## config.mk

```make
export PLATFORM = ihp-sg13g2
export DESIGN_NAME = alu_exec_stage
export DESIGN_NICKNAME = d
export VERILOG_FILES = /design/src/rtl/alu_exec_stage.sv
export SDC_FILE = /design/constraint.sdc
export NUM_CORES = 1
export LEC_CHECK = 0
export BUFFER_PORTS_ARGS = -buffer_cell sg13g2_buf_1
export CAP_MARGIN = 5
export CORE_ASPECT_RATIO = 1.4
export CORE_MARGIN = 24
export CORE_UTILIZATION = 60
export DETAILED_ROUTE_END_ITERATION = 6
export MAX_ROUTING_LAYER = Metal4
export PLACE_DENSITY = 0.92
export SLEW_MARGIN = 10
export SYNTH_ARGS = -nofsm -noshare
export SYNTH_HDL_FRONTEND = slang
export SYNTH_HIERARCHICAL = 1
export SYNTH_SLANG_ARGS = --single-unit
```

## constraint.sdc

```tcl
create_clock -name clk -period 3.1 [get_ports clk]
set_input_delay 0.31 -clock clk [delete_from_list [all_inputs] [get_ports clk]]
set_output_delay 0.31 -clock clk [all_outputs]
set_load 0.05 [all_outputs]
```

## src/rtl/alu_exec_stage.sv

```systemverilog
// Execute stage: a 2-entry input FIFO feeds the 4-bit ALU into a registered result with flags.
// Define ALU_SAT_EN to clamp overflowing ADD/SUB results to the signed limits.
module ALU (
  input  logic [3:0] ALU_In1,
  input  logic [3:0] ALU_In2,
  input  logic [1:0] ALU_Sel,
  output logic [3:0] ALU_Out,
  output logic       Error
);
  always_comb begin
    ALU_Out = 4'd0;
    Error   = 1'b0;
    unique case (ALU_Sel)
      2'b00: begin
        ALU_Out = ALU_In1 + ALU_In2;
        Error   = (ALU_In1[3] == ALU_In2[3]) &&
                  (ALU_Out[3] != ALU_In1[3]);
      end
      2'b01: begin
        ALU_Out = ALU_In1 - ALU_In2;
        Error   = (ALU_In1[3] != ALU_In2[3]) &&
                  (ALU_Out[3] != ALU_In1[3]);
      end
      2'b10: ALU_Out = ~(ALU_In1 & ALU_In2);
      2'b11: ALU_Out = ALU_In1 ^ ALU_In2;
      default: ALU_Out = 4'd0;
    endcase
  end
endmodule

module alu_exec_stage #(
  parameter int CNT_W = 8
) (
  input  logic             clk,
  input  logic             rst,
  input  logic             in_valid,
  output logic             in_ready,
  input  logic [3:0]       in_a,
  input  logic [3:0]       in_b,
  input  logic [1:0]       in_op,
  output logic             out_valid,
  input  logic             out_ready,
  output logic [3:0]       out_result,
  output logic             out_ovfl,
  output logic             flag_z,
  output logic             flag_n,
  output logic             flag_v,
  output logic [CNT_W-1:0] ovfl_count
);
  logic [3:0]       r_a [2];
  logic [3:0]       r_b [2];
  logic [1:0]       r_op [2];
  logic             r_wptr;
  logic             r_rptr;
  logic [1:0]       r_count;
  logic             r_valid;
  logic [3:0]       r_result;
  logic             r_ovfl;
  logic             r_z;
  logic             r_n;
  logic             r_v;
  logic [CNT_W-1:0] r_cnt;

  logic       w_push;
  logic       w_pop;
  logic [3:0] w_alu_out;
  logic       w_alu_err;
  logic [3:0] w_res;
  logic [1:0] w_hop;

  assign in_ready = !rst && (r_count < 2'd2);
  assign w_push   = in_valid && in_ready;
  assign w_pop    = (r_count != 2'd0) && (!r_valid || out_ready);
  assign w_hop    = r_op[r_rptr];

  ALU u_alu (
    .ALU_In1 (r_a[r_rptr]),
    .ALU_In2 (r_b[r_rptr]),
    .ALU_Sel (w_hop),
    .ALU_Out (w_alu_out),
    .Error   (w_alu_err)
  );

`ifdef ALU_SAT_EN
  // Clamp toward the sign of operand A, which is the sign the true result has.
  assign w_res = (w_alu_err && !w_hop[1]) ?
                 (r_a[r_rptr][3] ? 4'b1000 : 4'b0111) :
                 w_alu_out;
`else
  assign w_res = w_alu_out;
`endif

  always_ff @(posedge clk) begin
    if (w_push) begin
      r_a[r_wptr]  <= in_a;
      r_b[r_wptr]  <= in_b;
      r_op[r_wptr] <= in_op;
    end
  end

  always_ff @(posedge clk) begin
    if (rst) begin
      r_wptr   <= 1'b0;
      r_rptr   <= 1'b0;
      r_count  <= 2'd0;
      r_valid  <= 1'b0;
      r_result <= 4'd0;
      r_ovfl   <= 1'b0;
      r_z      <= 1'b0;
      r_n      <= 1'b0;
      r_v      <= 1'b0;
      r_cnt    <= '0;
    end else begin
      if (w_push) r_wptr <= ~r_wptr;
      if (w_pop)  r_rptr <= ~r_rptr;
      if (w_push && !w_pop)      r_count <= r_count + 2'd1;
      else if (!w_push && w_pop) r_count <= r_count - 2'd1;
      if (w_pop) begin
        r_valid  <= 1'b1;
        r_result <= w_res;
        r_ovfl   <= w_alu_err;
        r_z      <= (w_res == 4'd0);
        r_n      <= w_res[3];
        if (!w_hop[1]) r_v <= w_alu_err;
        if (w_alu_err && (r_cnt != '1)) r_cnt <= r_cnt + 1'b1;
      end else if (out_ready) begin
        r_valid <= 1'b0;
      end
    end
  end

  assign out_valid  = r_valid;
  assign out_result = r_result;
  assign out_ovfl   = r_ovfl;
  assign flag_z     = r_z;
  assign flag_n     = r_n;
  assign flag_v     = r_v;
  assign ovfl_count = r_cnt;
endmodule

```

# == Yosys cells after proc, flatten, opt, wreduce, memory -nomap -nowiden ==
# Memory sizes are Yosys's and may differ from the RTL's. A register that Yosys moved wholly into a read port is not among the register bits.
# Cells that the tools add are included.
# word_totals
regBits,21
ramBits,20
word_cells,67
mem_count,3
# memory_table
memory,depth,width,read_ports,rd_ports_with_merged_regs,wr,line,text
r_a,2,4,1,1,1,50,logic [3:0] r_a [2];
r_b,2,4,1,1,1,51,logic [3:0] r_b [2];
r_op,2,2,1,1,1,52,logic [1:0] r_op [2];
# op_classes
add_sub_neg,5
n_lt_le_gt_ge,1
eq_ne,8
mux,14
n_bitwise,6
reduce_logical,20
# ops
op,n
$pmux W4 S4,1
$mux W1,10
$add A8 B1 Y8 const B,1
$logic_and A1 B1 Y1,8
$ne A8 B8 Y1 const B,1
$reduce_bool A2 Y1,3
$add A4 B4 Y4,1
$and A4 B4 Y4,1
$eq A2 B2 Y1 const B,2
$logic_not A1 Y1,4
$logic_not A4 Y1,1
$mux W2,2
$not A4 Y4,1
$reduce_and A2 Y1,2
$sub A4 B4 Y4,1
$xor A4 B4 Y4,1
$ne A1 B1 Y1,3
$not A1 Y1,3
$add A2 B1 Y2 const B,1
$eq A2 B1 Y1 const B,1
$logic_not A2 Y1,1
$lt A2 B2 Y1 const B,1
$pmux W1 S2,1
$sub A2 B1 Y2 const B,1
2 further kinds,2

# == Depth between registers and ports, before layout ==
# depth
depth_word,7
ltp_mapped,13
ltp_nobuf,11

# == Hierarchy ==
# The synthesis kept the hierarchy.
# by_module_without_submodules
module,n_inst,cells_per_inst,area_per_inst_um2,seq_area_each_um2
alu_exec_stage,1,160,3374.8,2008.5
ALU,1,68,709.4,0.0

# == Worst setup path after synthesis ==
# No wires, ideal clock.
# synth_path
kind,register to register
startpoint,reg with a tool-made name
endpoint,"reg r_cnt[6], in the netlist ovfl_count[6]"
setup_time_ns,0.125
t_arrival_ns,1.848
required_ns,2.975
slack_ns,1.126
stages_incl_launch_ff,13
path_buffers,1
period_less_slack_ns,1.974
cell_sequence,dfrbpq_1 -> buf_2 -> mux2_1 -> nor2b_1 -> nor2b_1 -> a221oi_1 -> mux2_1 -> mux2_1 -> nor2_1 -> inv_1 -> nor4_2 -> and4_1 -> nor3_1
# synth_rtl
element,line,text
"end signal, assigned",125,if (w_alu_err && (r_cnt != '1)) r_cnt <= r_cnt + 1'b1;
"end, declared",62,logic [CNT_W-1:0] r_cnt;

==> flow_summary.toml <==
[yosys]
yosysSeqAreaShare_pct = 49.18
yosys.area.top_type = "dfrbpq_1"
ys_top_cells_by_area = "dfrbpq_1 (49%), mux2_1 (15%), nand2_1 (4.3%)"
synth.most_common_cell = "dfrbpq_1"
ys_types = 33
synthesis.area_mm2 = 0.004084
synthFlopType = "dfrbpq_1"
syn_area_per_cell_um2 = 17.91
synth_top_area_share_pct = 49.18
synthCells = 228
synth-seq-cells = 41
yosys-top-cells-count = "dfrbpq_1 (41), mux2_1 (34), nand2_1 (24)"
yosysWarnings = 4

[routing]
via_per_inst = 5.559
dr.pass1.iters = 4
via_count = 1751
post-route-drc-count = 0
wl_metal3_mm = 2.513
metal4_length_um = 270
ant_nets = 0
drt_iter0_drc = 150
wl_mm = 6.461
wl_metal2_mm = 3.677
avgRoutedWirePerCell_um = 20.51

[clocking]
cts_buffer_depth = 2
cts.htree.levels = 3
cts_tree = "done"
clk_latency_ns = 0.23
cts_setup_buffers = 0
cts_inserted_buffers = 9
ctsHoldBuffers = 0
cts.sinks = 41
cts_root_buffer = "buf_4"
path_clk_slew_ns = 0.04
cts_resized = 0

[critical_path]
cp_data_required_time_ns = 3.19
cp-start-kind = "register"
cpPeakStageDelay_ns = 0.29
crit_path_end_kind = "register"
worst_path_max_delay_cell = "nor4_2"
path_class = "register to register"
cp.arrival_ns = 2.51
timing.reg2reg.setup_slack_ns = 0.68
cpMostUsedCell = "mux2_1"
path_cells = "buf_1 -> mux2_1 -> buf_1 -> nand2b_1 -> nand2_2 -> a221oi_1 -> mux2_1 -> mux2_1 -> nor2_1 -> inv_1 -> nor4_2 -> a21oi_1 -> nor3_1"
r2r_end = "ovfl_count[5]$_SDFFE_PP0P_"
worstRegToRegCells = 13
cp_max_fo = 8

[global_route]
grt_max_degree = 9
grt_pass1_wl_mm = 10.50
grt_use_total_pct = 7.746
grt_pass1_vias = 1665
antenna_found_initial = 0
grt-ovfl-total = 0

[status]
status = "completed"

[timing]
fanout_violations = 0
max_slew_margin_pct = 88.31
hold_viol = 0
rsz0062_at_grt = "false"
finalSetupTns_ns = 0
worstMarginPinSlew_ns = 0.2932
slew_viol_final = 0
fmax_ghz = 0.4127
finalSetupViolCount = 0
finalCritPeriodShare_pct = 78.16
layout_min_cycle_time_ns = 2.423
fin_skew_ns = 0.006135

[floorplan]
initial_core_util_pct = 62.10
n_tap_cell = 0
io-pin-count = 32
fp.dieH_um = 145.6
die_area_mm2 = 0.01714
fp-row-count = 25
core_mm2 = 0.006577
die_w_um = 117.7

[power_and_ir_drop]
power.leakage_nw = 136.9
max-vdd-ir-drop_mv = 3.458
p_per_area_mw_per_mm2 = 381.1
p_total_mw = 1.804

[worst_hold_path]
whs_path_depth = 2
min_to = "r_op[1][0]$_DFFE_PP_"
hp-class = "input port to register"
hp-start = "in_op[0]"

[finish]
final_cells = 315
nets = 324
layout-drive-gt1-share_pct = 5.714
diodes = 0
syn2layout_area_growth_pct = 15.90

[placement]
place_congestion = 0.6212
port_buffers = 31
placedCellCount = 299
dp.final_hpwl_mm = 5.294

[run]
maxCapViolCount = 0
[sequential cells by signal (all words and copies together) (netlist names), named ones only]
register	count
out_valid	1
flag_v	1
r_a	8
out_ovfl	1
r_op	4
r_b	8
out_result	4
r_wptr	1
r_rptr	1
r_count	2
ovfl_count	8
flag_z	1
[stage by stage]
| stage | util [%] | hold slack [ns] | area [µm²] | setup WS (ns) |
|---|---|---|---|---|
| detailed placement | 69.41 | 0.2914 | 4565 | 0.6919 |
| floorplan | - | 0.2989 | 4375 | 1.126 |
| finish | 71.97 | 0.2811 | 4734 | 0.6770 |
| global route | 71.97 | 0.2557 | 4734 | 0.4381 |
| CTS | 71.97 | 0.2654 | 4734 | 0.6774 |
| global placement | 69.41 | 0.2869 | 4565 | 0.8161 |
[worst max path at each step]
stage	end	slack, ns	cells past startpoint
floorplan	ovfl_count[6]$_SDFFE_PP0P_	1.13	12
global placement	ovfl_count[6]$_SDFFE_PP0P_	0.82	13
detailed placement	ovfl_count[5]$_SDFFE_PP0P_	0.69	13
CTS	ovfl_count[5]$_SDFFE_PP0P_	0.68	13
global route	ovfl_count[5]$_SDFFE_PP0P_	0.44	13
finish	ovfl_count[5]$_SDFFE_PP0P_	0.68	13
[layout make-up]
class                      instances  area, µm²
tie                               41      297.6
multi-input combinational        168       1916
clock buffer                       9      130.6
sequential                        41       2009
timing repair buffer              42      304.8
inverter                           7      38.10
fill                             305       1843
clock inverter                     7      38.10
[cell usage in the layout (no fill, tap or decap), drive strengths merged]
cell type / count
inv: 14
o21ai: 9
a221oi: 3
tiehi: 41
a21oi: 19
and3: 3
nand2: 25
buf: 51
a22oi: 1
or3: 2
nor4: 5
nor3: 10
dfrbpq: 41
nor2b: 7
and2: 3
nand3: 6
xnor2: 8
nand3b: 1
nand4: 3
or2: 5
nand2b: 4
nor2: 16
a21o: 2
and4: 2
mux2: 34
[metal layers]
layer / share of wire [%] / GRT usage (%) / up-vias
Metal2: 57 / 15.86 / 758
Metal4: 4.2 / 0 / 0
Metal3: 39 / 7.463 / 34
Metal1: - / - / 959
Metal5: 0 / - / -
[worst max-delay path: cells and delay by family (launching register included)]
kind | cells | cell delay [ns]
muxes | 3 | 0.48
buffers and inverters | 3 | 0.42
and+or+nand+nor | 5 | 0.77
AOI/OAI and AO/OA | 2 | 0.37
DFF | 1 | 0.24
[logic make-up (layout without fill, tap and decap cells)]
family / Yosys count / after routing / share of synthesized area, %
flip-flops: 41 / 41 / 49.18
XOR/XNOR: 8 / 8 / 2.843
buffers and inverters: 18 / 65 / 3.732
multiplexers: 34 / 34 / 15.10
AND/OR/NAND/NOR: 92 / 92 / 20.75
other: 1 / 41 / 0.1777
AO/OA/AOI/OAI: 34 / 34 / 8.218
[power breakdown]
group / total (mW) / internal (mW) / switching, mW
Combinational: 0.646 / 0.283 / 0.363
Clock: 0.233 / 0.113 / 0.120
Sequential: 0.925 / 0.876 / 0.0494
Total: 1.80 / 1.27 / 0.532
Note: power is estimated with default switching activity, not from simulation.
